--- src/rtl/i2c_pkg.sv ---
// i2c_pkg: shared widths, ACK levels and the target FSM state type
package i2c_pkg;
  localparam int I2C_ADDR_W = 7;
  localparam int I2C_BYTE_W = 8;
  localparam logic ACK = 1'b0;
  localparam logic NACK = 1'b1;
  typedef enum logic [2:0] {IDLE, ADDR, ADDR_ACK, RX, RX_ACK, TX, TX_ACK, WAIT_STOP} i2cTargetState_t;
endpackage

--- src/rtl/i2c_line_filter.sv ---
// i2c_line_filter: two-flop synchroniser plus run-length debounce for one bus line
module i2c_line_filter #(
  parameter int FILTER_LEN = 3
) (
  input  logic clk,
  input  logic reset,
  input  logic raw,
  output logic filt
);
  logic [1:0] sync;
  logic [3:0] cnt;
  // output follows the synchronised line only after FILTER_LEN consecutive differing samples
  always_ff @(posedge clk or negedge reset)
    if (!reset) begin
      sync <= 2'b11;
      cnt  <= '0;
      filt <= 1'b1;
    end else begin
      sync <= {sync[0], raw};
      if (sync[1] == filt) cnt <= '0;
      else if (cnt == 4'(FILTER_LEN - 1)) begin
        cnt  <= '0;
        filt <= sync[1];
      end else cnt <= cnt + 4'd1;
    end
endmodule

--- src/rtl/i2c_target_unit.sv ---
// i2c_target_unit: I2C target byte engine with START/STOP detection, address match and ACK handling
module i2c_target_unit import i2c_pkg::*; #(
  parameter logic [I2C_ADDR_W-1:0] TARGET_ADDR = 7'h42,
  parameter int                    FILTER_LEN  = 3
) (
  input  logic                  clk,
  input  logic                  reset,
  input  logic                  sclIn,
  input  logic                  sdaIn,
  output logic                  sdaOe,
  input  logic [I2C_BYTE_W-1:0] txData,
  output logic                  txLoad,
  output logic [I2C_BYTE_W-1:0] rxData,
  output logic                  rxValid,
  output logic                  readMode,
  output logic                  busy,
  output logic                  stopSeen
);
  i2cTargetState_t state, state_nx;
  logic scl, sda, scl_q, sda_q;
  logic [I2C_BYTE_W-1:0] shifter, shifter_nx, rx_data_nx, shift_in;
  logic [2:0] bit_cnt, bit_cnt_nx;
  logic acked, acked_nx, sda_oe_nx, tx_load_nx, rx_valid_nx, read_mode_nx, busy_nx, stop_seen_nx;
  logic scl_rise, scl_fall, start, stop, last_bit, addr_hit;

  i2c_line_filter #(.FILTER_LEN(FILTER_LEN)) u_scl (.clk(clk), .reset(reset), .raw(sclIn), .filt(scl));
  i2c_line_filter #(.FILTER_LEN(FILTER_LEN)) u_sda (.clk(clk), .reset(reset), .raw(sdaIn), .filt(sda));

  assign scl_rise = scl & ~scl_q;
  assign scl_fall = ~scl & scl_q;
  assign start    = scl & scl_q & sda_q & ~sda;
  assign stop     = scl & scl_q & ~sda_q & sda;
  assign shift_in = {shifter[I2C_BYTE_W-2:0], sda};
  assign last_bit = bit_cnt == 3'd7;
  assign addr_hit = shifter[I2C_ADDR_W-1:0] == TARGET_ADDR && shifter[I2C_ADDR_W-1:0] != '0;

  // state register together with the datapath and registered outputs
  always_ff @(posedge clk or negedge reset)
    if (!reset) begin
      state    <= IDLE;
      scl_q    <= 1'b1;
      sda_q    <= 1'b1;
      shifter  <= '0;
      bit_cnt  <= '0;
      acked    <= 1'b0;
      sdaOe    <= 1'b0;
      txLoad   <= 1'b0;
      rxData   <= '0;
      rxValid  <= 1'b0;
      readMode <= 1'b0;
      busy     <= 1'b0;
      stopSeen <= 1'b0;
    end else begin
      state    <= state_nx;
      scl_q    <= scl;
      sda_q    <= sda;
      shifter  <= shifter_nx;
      bit_cnt  <= bit_cnt_nx;
      acked    <= acked_nx;
      sdaOe    <= sda_oe_nx;
      txLoad   <= tx_load_nx;
      rxData   <= rx_data_nx;
      rxValid  <= rx_valid_nx;
      readMode <= read_mode_nx;
      busy     <= busy_nx;
      stopSeen <= stop_seen_nx;
    end

  // next state: START/STOP win over every bit-level event
  always_comb begin
    state_nx = state;
    if (start) state_nx = ADDR;
    else if (stop) state_nx = IDLE;
    else
      case (state)
        ADDR:     if (scl_rise && last_bit) state_nx = addr_hit ? ADDR_ACK : WAIT_STOP;
        ADDR_ACK: if (scl_fall && sdaOe) state_nx = readMode ? TX : RX;
        RX:       if (scl_rise && last_bit) state_nx = RX_ACK;
        RX_ACK:   if (scl_fall && sdaOe) state_nx = RX;
        TX:       if (scl_fall && last_bit) state_nx = TX_ACK;
        TX_ACK:   state_nx = (scl_rise && sda == NACK) ? WAIT_STOP : (scl_fall && acked) ? TX : state;
        default:  ;
      endcase
  end

  // datapath and output updates; sdaOe only moves on a filtered SCL fall or START/STOP
  always_comb begin
    shifter_nx   = shifter;
    bit_cnt_nx   = bit_cnt;
    acked_nx     = acked;
    sda_oe_nx    = sdaOe;
    tx_load_nx   = 1'b0;
    rx_data_nx   = rxData;
    rx_valid_nx  = 1'b0;
    read_mode_nx = readMode;
    busy_nx      = busy;
    stop_seen_nx = 1'b0;
    if (start) begin
      bit_cnt_nx = '0;
      sda_oe_nx  = 1'b0;
      acked_nx   = 1'b0;
    end else if (stop) begin
      sda_oe_nx    = 1'b0;
      busy_nx      = 1'b0;
      stop_seen_nx = 1'b1;
    end else
      case (state)
        ADDR: if (scl_rise) begin
          shifter_nx = shift_in;
          bit_cnt_nx = bit_cnt + 3'd1;
          if (last_bit) begin
            read_mode_nx = addr_hit ? sda : readMode;
            busy_nx      = addr_hit;
          end
        end
        ADDR_ACK, RX_ACK: if (scl_fall) begin
          if (!sdaOe) sda_oe_nx = 1'b1;
          else if (state == ADDR_ACK && readMode) begin
            tx_load_nx = 1'b1;
            shifter_nx = txData;
            sda_oe_nx  = ~txData[I2C_BYTE_W-1];
          end else sda_oe_nx = 1'b0;
        end
        RX: if (scl_rise) begin
          shifter_nx = shift_in;
          bit_cnt_nx = bit_cnt + 3'd1;
          if (last_bit) begin
            rx_data_nx  = shift_in;
            rx_valid_nx = 1'b1;
          end
        end
        TX: if (scl_fall) begin
          shifter_nx = {shifter[I2C_BYTE_W-2:0], 1'b0};
          bit_cnt_nx = bit_cnt + 3'd1;
          sda_oe_nx  = last_bit ? 1'b0 : ~shifter[I2C_BYTE_W-2];
        end
        TX_ACK:
          if (scl_rise) acked_nx = sda == ACK;
          else if (scl_fall && acked) begin
            acked_nx   = 1'b0;
            tx_load_nx = 1'b1;
            shifter_nx = txData;
            sda_oe_nx  = ~txData[I2C_BYTE_W-1];
          end
        WAIT_STOP: sda_oe_nx = 1'b0;
        default: ;
      endcase
  end
endmodule

--- config.mk ---
export PLATFORM = asap7
export DESIGN_NAME = i2c_target_unit
export DESIGN_NICKNAME = d
export VERILOG_FILES = /design/src/rtl/i2c_pkg.sv /design/src/rtl/i2c_line_filter.sv /design/src/rtl/i2c_target_unit.sv
export SDC_FILE = /design/constraint.sdc
export NUM_CORES = 1
export LEC_CHECK = 0
export BUFFER_PORTS_ARGS = -buffer_cell BUFx2_ASAP7_75t_R
export CORE_UTILIZATION = 35
export CORNER = TC
export DETAILED_ROUTE_END_ITERATION = 7
export PLACE_DENSITY = 0.65
export SYNTH_ARGS = -nofsm -noshare
export SYNTH_HDL_FRONTEND = slang
export SYNTH_SLANG_ARGS = --single-unit
--- constraint.sdc ---
# times in ps, capacitances in fF
create_clock -name clk -period 331 [get_ports clk]
set_input_delay 16.55 -clock clk [delete_from_list [all_inputs] [get_ports clk]]
set_output_delay 16.55 -clock clk [all_outputs]
set_load 2 [all_outputs]
==> flow_summary.json, run 1 <==
{
  "final.fill_count": 527,
  "num_io_pins": 26,
  "pwr-share-comb_pct": 54.7,
  "crit_type": "reg2reg",
  "setup_violations": 0,
  "synth.area.top_cells": "DFFASRHQNx1, OA21x2, NAND2x1",
  "clock.fmax_mhz": 3180,
  "synth-seq-cells": 44,
  "startpoint_type": "flop",
  "p_switching_uw": 301,
  "first_global_vias": 2253,
  "ys_types": 26,
  "syn_inst": 239,
  "clkPwrFrac_pct": 11.0,
  "io_buffers": 25,
  "fin_total_pwr_uw": 729,
  "worst_clock_skew_ps": 5.72,
  "async_reset_ff_share_pct": 100,
  "regArea_um2": 16.7,
  "grt_max_degree": 27,
  "path_max_fanout": 14,
  "hold_viol_final": 0,
  "antenna_cells": 0,
  "end_kind": "flop",
  "fin_ws_ps": 16.2,
  "drtIter0Drc": 65,
  "postCtsSetupBuffers": 0,
  "grt_pass1_wl_um": 990,
  "cts_root_buffer": "BUFx2",
  "synth_area_um2": 34.6,
  "leakagePower_nw": 29.0,
  "ant_nets": 0,
  "area_growth_pct": 22.8,
  "outcome": "completed",
  "timing.setup.tns_ps": 0,
  "clk_pin_slew_ps": 40,
  "rows": 36,
  "timing.hold.ws_ps": 5.70,
  "required_ps": 370,
  "relSlewSlack_pct": 70.9,
  "nNetsFinal": 347,
  "drtPass1Iterations": 3,
  "p_int_uw": 428,
  "finalCritPeriodShare_pct": 95.1,
  "grt_setup_unrepaired": "no",
  "finalWirelength_um": 592,
  "yosysTopAreaCell": "DFFASRHQNx1",
  "clk-insertion-delay-late_ps": 55,
  "syn_avg_cell_area_um2": 0.145,
  "drv_slew": 0,
  "synth_top_area_share_pct": 48.2,
  "cts_buffer_depth": 2,
  "die_area_um2": 143,
  "wl_per_cell_um": 1.45,
  "num_vias": 2415,
  "p_seq_share_pct": 34.3,
  "switching_share_pct": 41.3,
  "drive_gt1_share_pct": 36.7,
  "peakVddDrop_v": 0.00456,
  "die_h_um": 11.9,
  "grt_usage_pct": 5.40,
  "multi_input_area_um2": 15.5,
  "dpl_cell_area_um2": 40.7,
  "viasPerCell": 5.93,
  "tightest_slew_ps": 93.2,
  "power_density_nw_per_um2": 17100,
  "numCtsBuffers": 5,
  "drc": 0,
  "post-place-ws_ps": 22.6,
  "cap_violations": 0,
  "die_w_um": 11.9,
  "crit_arrival_ps": 354,
  "clock-sinks": 44,
  "hpwl_um": 448,
  "cts_tree": "built",
  "hp-class": "in2reg",
  "htreeDepth": 2,
  "synth-main-ff-cell": "DFFASRHQNx1",
  "grt.overflow.total": 0,
  "coreArea_um2": 96.1,
  "seq_area_frac_synth_pct": 48.2,
  "fin_crit_ps": 315,
  "initial_core_util_pct": 36.0,
  "gp_congestion": 0.561,
  "yosysWarnings": 1,
  "fin_area_um2": 42.5
}
[area by class of cell]
| type | instances | area share (%) |
|---|---|---|
| clock buffer | 6 | 1.34 |
| clock inverter | 1 | 0.206 |
| inverter | 30 | 3.26 |
| multi-input combinational | 154 | 36.4 |
| sequential | 44 | 39.2 |
| tap | 72 | 4.94 |
| tie | 44 | 4.53 |
| timing repair buffer | 56 | 10.1 |
[kinds of logic (layout without fill, tap and decap cells)]
group,count (synthesis),count (layout),share of synthesized area (%)
other,1,44,0.126
xor gates and xnor gates,7,7,3.24
buffers and inverters,40,93,7.00
and+or+nand+nor,83,83,21.7
AOI/OAI and AO/OA,64,64,19.8
DFF,44,44,48.2
[what timing repair did]
| action | 4_1_cts | 5_1_grt |
|---|---|---|
| hold endpoints to repair | 27 | 0 |
| resized for setup | 0 | 0 |
| hold buffers | 16 | 0 |
[Yosys cell counts (all sizes together), types with 4 or more instances]
cell	number
AND2	8
AND3	12
AO21	10
BUF	10
DFFASRHQN	44
INV	30
NAND2	30
NOR2	5
OA21	33
OA211	8
OAI21	4
OR3	16
OR4	7
XOR2	7
[flip-flops by register name, summed over array words and instances (netlist names), 2 cells and up]
| name | count |
|---|---|
| u_scl.cnt | 4 |
| bit_cnt | 3 |
| state | 3 |
| rxData | 8 |
| u_scl.sync | 2 |
| shifter | 7 |
| u_sda.cnt | 4 |
| u_sda.sync | 2 |
[power by group through the flow]
stage	combinational, mW	clock (mW)	sequential (mW)
3_3_place_gp	0.393	0	0.254
4_1_cts	0.399	0.0825	0.250
5_1_grt	0.418	0.0863	0.255
3_5_place_dp	0.395	0	0.255
2_1_floorplan	0.349	0	0.249
6_report	0.399	0.0799	0.250
[stage by stage]
step	cells	util, %
finish	407	44.2
global route	407	44.2
CTS	407	44.2
detailed placement	384	42.3
global placement	384	42.3
floorplan	282	-
[path summary, 6_finish.rpt]
check                         startpoint             to  slack [ps]  depth (start not counted)
min reg2reg                u_scl.sync[0]  u_scl.sync[1]          45                          1
max in group asynchronous          reset          scl_q         260                          4
min                                sclIn  u_scl.sync[0]           6                          4
min in group asynchronous          reset     shifter[5]           8                          4
max reg2reg                   u_scl.filt     shifter[4]          16                          6
max                           u_scl.filt     shifter[4]          16                          6
[worst max-delay path, stage by stage (launching register included)]
cell         delay (ps)
DFFASRHQNx1          97
BUFx3                38
OR3x1                29
AND3x1               17
OR4x2                70
NAND2x1              20
OA21x2               24
[cells in the final DEF (no fill, tap or decap), types with 2 or more instances in the layout]
master	instances
OA211x2	8
AO21x1	10
OR3x1	16
AND3x1	12
OR5x1	3
TIEHIx1	44
INVx3	2
AND2x2	8
INVx1	27
AOI22x1	2
NAND2x1	30
AOI21x1	3
BUFx3	15
AO221x1	3
BUFx2	46
XOR2x2	7
OR4x1	6
DFFASRHQNx1	44
OAI21x1	4
AND4x1	2
OA21x2	33
NOR2x1	5
[layer usage]
| metal | global-route usage (%) | vias to the layer above | wire [um] |
|---|---|---|---|
| M2 | 12.3 | 1328 | 237 |
| M1 | - | 959 | - |
| M7 | 0 | - | 0 |
| M3 | 10.8 | 109 | 286 |
| M4 | 1.67 | 19 | 47 |
| M5 | 1.70 | 0 | 21 |
| M6 | 0 | 0 | 0 |
No activity file was read; power rests on OpenSTA's default activity.
==> run 2, diff against run 1 <==
- CORE_ASPECT_RATIO: not set -> 0.75
==> run 2 against run 1 <==
  * First-iteration DRC count grew 15%
  * Sequential share of layout area rose by 0.59 points
  * Final cell count fell by 3.7%
  * Largest power group unchanged
  * Utilization is 0.55 points lower
  * Register-to-register slack improved by 6 ps
  * Routed wire length up 2.7%
==> flow_summary.json, run 2 (synthesized netlist as in run 1, its figures left out) <==
{
  "wl_m3_um": 271,
  "clk-insertion-delay-late_ps": 57,
  "area_growth_pct": 21.0,
  "initial_core_util_pct": 36.1,
  "end_kind": "flop",
  "largest_reg_flops": 8,
  "p_seq_share_pct": 34.3,
  "worst_clock_skew_ps": 3.46,
  "cts_root_buffer": "BUFx4",
  "grt_max_degree": 30,
  "dr_wl_m4_um": 62,
  "grt_pass1_wl_mm": 1.03,
  "largest_register": "rxData",
  "cap_violations": 0,
  "antenna_cells": 0,
  "top_layer": "M5",
  "wl_per_cell_um": 1.55,
  "outcome": "completed",
  "fin_ws_ps": 22.7,
  "setup_violations": 0,
  "first_global_vias": 2222,
  "hold_viol_final": 0,
  "clock.fmax_mhz": 3240,
  "slowest_delay_ps": 81,
  "die_area_um2": 143,
  "relSlewSlack_pct": 53.9,
  "ant_nets": 0,
  "p_switching_uw": 298,
  "path_max_fanout": 14,
  "cp_common_cell": "OA21x2",
  "crit_family": "compound AO/OA/AOI/OAI gates",
  "io_buffers": 25,
  "finalCritPeriodShare_pct": 93.2,
  "p_int_uw": 432,
  "finalWirelength_um": 608,
  "gp_congestion": 0.522,
  "num_io_pins": 26,
  "drc": 0,
  "drv_slew": 0,
  "top_regs": "rxData x8, shifter x7",
  "power_density_nw_per_um2": 17400,
  "path_cells": "INVx3 -> OA211x2 -> OA21x2 -> OR4x2 -> NAND2x1 -> OA21x2",
  "drtPass1Iterations": 4,
  "htreeDepth": 2,
  "die_w_um": 13.5,
  "pwr-share-comb_pct": 53.1,
  "tightest_slew_ps": 147,
  "cts_tree": "built",
  "timing.setup.tns_ps": 0,
  "cts-resized-gates": 0,
  "fin_crit_ps": 308,
  "drtIter0Drc": 75,
  "die_h_um": 10.6,
  "clock-sinks": 44,
  "final_util_pct": 43.7,
  "required_ps": 370,
  "cts_buffer_depth": 2,
  "crit_type": "reg2reg",
  "switching_share_pct": 40.8,
  "grt.overflow.total": 0,
  "grt_usage_pct": 5.58,
  "drive_gt1_share_pct": 35.8,
  "num_vias": 2480,
  "nNetsFinal": 341,
  "cp_slowest_cell": "DFFASRHQNx1",
  "hpwl_um": 438,
  "viasPerCell": 6.33,
  "coreArea_um2": 95.8,
  "leakagePower_nw": 28.6,
  "numCtsBuffers": 5,
  "clkPwrFrac_pct": 12.6,
  "startpoint_type": "flop",
  "grt_setup_unrepaired": "no",
  "peakVddDrop_v": 0.00408,
  "layout_common_cells": "DFFASRHQNx1, TIEHIx1, BUFx2",
  "crit_arrival_ps": 348,
  "fin_total_pwr_uw": 730,
  "cp_num_buf_inv": 1,
  "wl_m2_um": 253,
  "post-place-ws_ps": 30.9,
  "hp-class": "in2reg",
  "clk_pin_slew_ps": 24,
  "rows": 31
}
## run 2: changes by cell type in the layout (fill, tap and decap cells not counted)
cell / delta
BUFx2: -4
BUFx8: +1
INVx4: -1
BUFx4: +5
BUFx3: -5
BUFx10: -1
## run 2: repair_timing
item,CTS,global route
setup buffers,0,0
hold buffers,13,2
endpoints found under the hold margin,29,2
## run 2: power groups by stage
stage	registers [mW]	clock network (mW)	logic, mW
global route	0.255	0.0981	0.408
floorplan	0.249	0	0.349
finish	0.250	0.0919	0.388
detailed placement	0.254	0	0.383
global placement	0.254	0	0.382
CTS	0.250	0.0943	0.386
## run 2: layout make-up
| cell class | count | area (um^2) |
|---|---|---|
| timing repair buffer | 50 | 3.79 |
| clock buffer | 8 | 0.831 |
| multi-input combinational | 154 | 15.5 |
| tie | 44 | 1.92 |
| sequential | 44 | 16.7 |
| fill | 484 | 53.9 |
| tap | 62 | 1.81 |
| inverter | 30 | 1.39 |
## run 2: path summary, 6_finish.rpt
| kind | to | cells after the start | slack (ps) | start |
|---|---|---|---|---|
| max | shifter[2] | 6 | 23 | state[1] |
| min | shifter[2] | 3 | 4 | txData[2] |
| max reg2reg | shifter[2] | 6 | 23 | state[1] |
| min reg2reg | u_scl.sync[1] | 1 | 46 | u_scl.sync[0] |
| max in group asynchronous | rxData[7] | 4 | 235 | reset |
| min in group asynchronous | bit_cnt[0] | 3 | 11 | reset |
## run 2: worst register-to-register path: cells and delay by family (launching register included)
family | cells | stage delay (ps)
AOI/OAI and AO/OA | 3 | 95
and+or+nand+nor | 2 | 88
DFF | 1 | 81
buffers and inverters | 1 | 28
## run 2: metrics by stage
step | instance area, um^2 | hold slack [ps] | cells
after detailed placement | 39.9 | 22.0 | 369
after global placement | 39.9 | 22.1 | 369
after floorplan | 36.5 | -10.1 | 282
after global routing | 41.9 | 1.25 | 392
final | 41.9 | 3.72 | 392
after CTS | 41.7 | 0.414 | 390
## run 2: per-layer routing
metal,up-vias,track usage (%)
M1,948,-
M2,1351,14.0
M3,158,9.46
M4,23,2.13
M5,0,2.09
M6,0,0
M7,-,0
==> run 3, diff against run 2 <==
- CELL_PAD_IN_SITES_DETAIL_PLACEMENT: not set -> 1
- CELL_PAD_IN_SITES_GLOBAL_PLACEMENT: not set -> 1
- PLACE_DENSITY: 0.65 -> 0.74
==> run 3 against run 2 <==
  * Combinational power up 5.9%
  * Die area unchanged
  * Clock-buffer cell count down 1
  * Routed wire length up 17%
  * Largest power group unchanged
  * Fmax up 2.7%
  * Setup slack better by 8.1 ps
  * Hold slack better by 5.6 ps
  * Flip-flop and latch count unchanged
  * Critical endpoint is now shifter[5]
  * Global-route usage up 0.90 points
==> flow_summary.json, run 3 (synthesized netlist as in run 1, its figures left out) <==
{
  "clock.fmax_mhz": 3330,
  "cts_buffer_depth": 2,
  "fin_cells": 396,
  "power_density_nw_per_um2": 17700,
  "drc": 0,
  "first_global_vias": 2311,
  "timing.rr.end": "shifter[5]",
  "r2r_start": "state[1]",
  "nNetsFinal": 346,
  "ant_nets": 0,
  "grt_max_degree": 20,
  "setup_violations": 0,
  "p_int_uw": 438,
  "fin_crit_ps": 300,
  "drtIter0Drc": 71,
  "layout_common_cells": "DFFASRHQNx1, TIEHIx1, BUFx2",
  "worst_clock_skew_ps": 3.98,
  "grt_setup_unrepaired": "no",
  "die_w_um": 13.5,
  "switching_share_pct": 41.4,
  "hold_depth": 4,
  "clkPwrFrac_pct": 12.5,
  "clock-sinks": 44,
  "initial_core_util_pct": 36.1,
  "largest_reg_flops": 8,
  "relSlewSlack_pct": 71.4,
  "cts_tree": "built",
  "io_buffers": 25,
  "p_seq_share_pct": 32.5,
  "coreArea_um2": 95.8,
  "grt_pass1_wl_mm": 1.17,
  "r2r_cells": 6,
  "final_util_pct": 44.1,
  "end_kind": "flop",
  "antenna_cells": 0,
  "die_h_um": 10.6,
  "finalWirelength_um": 714,
  "crit_arrival_ps": 341,
  "post-place-ws_ps": 35.1,
  "clk_pin_slew_ps": 24,
  "outcome": "completed",
  "hpwl_um": 511,
  "tightest_slew_ps": 91.6,
  "cap_violations": 0,
  "p_switching_uw": 309,
  "num_vias": 2542,
  "crit_type": "reg2reg",
  "clk-insertion-delay-late_ps": 57,
  "peakVddDrop_v": 0.00430,
  "viasPerCell": 6.42,
  "r2r_setup_slack_ps": 31,
  "finalCritPeriodShare_pct": 90.7,
  "grt.overflow.total": 0,
  "num_io_pins": 26,
  "gp_congestion": 0.508,
  "rows": 31,
  "cts_root_buffer": "BUFx4",
  "dp.cells": 372,
  "required_ps": 372,
  "pwr-share-comb_pct": 55.0,
  "hold_viol_final": 0,
  "timing.hold.ws_ps": 9.28,
  "grt_usage_pct": 6.48,
  "path_max_fanout": 14,
  "min_to": "u_scl.sync[0]",
  "largest_register": "rxData",
  "drive_gt1_share_pct": 36.5,
  "htreeDepth": 2,
  "timing.setup.tns_ps": 0,
  "numCtsBuffers": 5,
  "die_area_um2": 143,
  "hp-class": "in2reg",
  "wl_per_cell_um": 1.80,
  "drv_slew": 0,
  "startpoint_type": "flop",
  "top_regs": "rxData x8, shifter x7",
  "area_growth_pct": 22.1,
  "fin_ws_ps": 30.8,
  "drtPass1Iterations": 2,
  "hold_start": "sclIn",
  "leakagePower_nw": 29.1
}
run 3: cell types whose count changed in the layout (fill, tap and decap cells not counted), sizes merged:
| cell | change |
|---|---|
| BUF | +4 |
run 3: layout make-up:
cell class	count	area [um^2]
timing repair buffer	55	4.20
inverter	30	1.39
tap	62	1.81
tie	44	1.92
fill	654	53.6
sequential	44	16.7
clock buffer	7	0.787
multi-input combinational	154	15.5
run 3: worst max path at each step:
stage                  start          to
finish              state[1]  shifter[5]
global route        state[1]  shifter[2]
CTS                 state[1]  shifter[1]
detailed placement  state[1]  shifter[0]
global placement    state[1]  shifter[4]
floorplan           state[0]  shifter[4]
run 3: power by group through the flow:
stage,registers (mW),clock network (mW),logic [mW]
after CTS,0.243,0.0950,0.411
after global routing,0.247,0.0999,0.431
final,0.243,0.0932,0.411
after global placement,0.246,0,0.401
after detailed placement,0.247,0,0.407
after floorplan,0.249,0,0.349
run 3: per-stage QoR:
step | power (mW) | instance area (um^2)
after floorplan | 0.599 | 36.5
after global routing | 0.778 | 42.2
after detailed placement | 0.654 | 40.2
final | 0.747 | 42.2
after global placement | 0.647 | 40.2
after CTS | 0.748 | 41.9
run 3: what timing repair did:
action	CTS	global route
endpoints found under the setup margin	0	0
hold endpoints to repair	24	4
setup buffers	0	0
hold buffers	13	4
resized for setup	0	0
run 3: layer usage:
layer | GRT usage [%] | wire length (um) | vias up | share of wire [%]
M7 | 0 | 0 | - | 0
M6 | 0 | 0 | 0 | 0
M5 | 2.03 | 22 | 0 | 3.1
M4 | 1.94 | 54 | 22 | 7.6
M3 | 11.1 | 325 | 115 | 46
M2 | 16.9 | 311 | 1448 | 44
M1 | - | - | 957 | -
run 3: critical path, cell delays in order (launching register included):
cell and delay (ps):
DFFASRHQNx1 78, BUFx3 40, AND2x2 28, OA21x2 23, OR4x2 67, NAND2x1 20
OA21x2 24
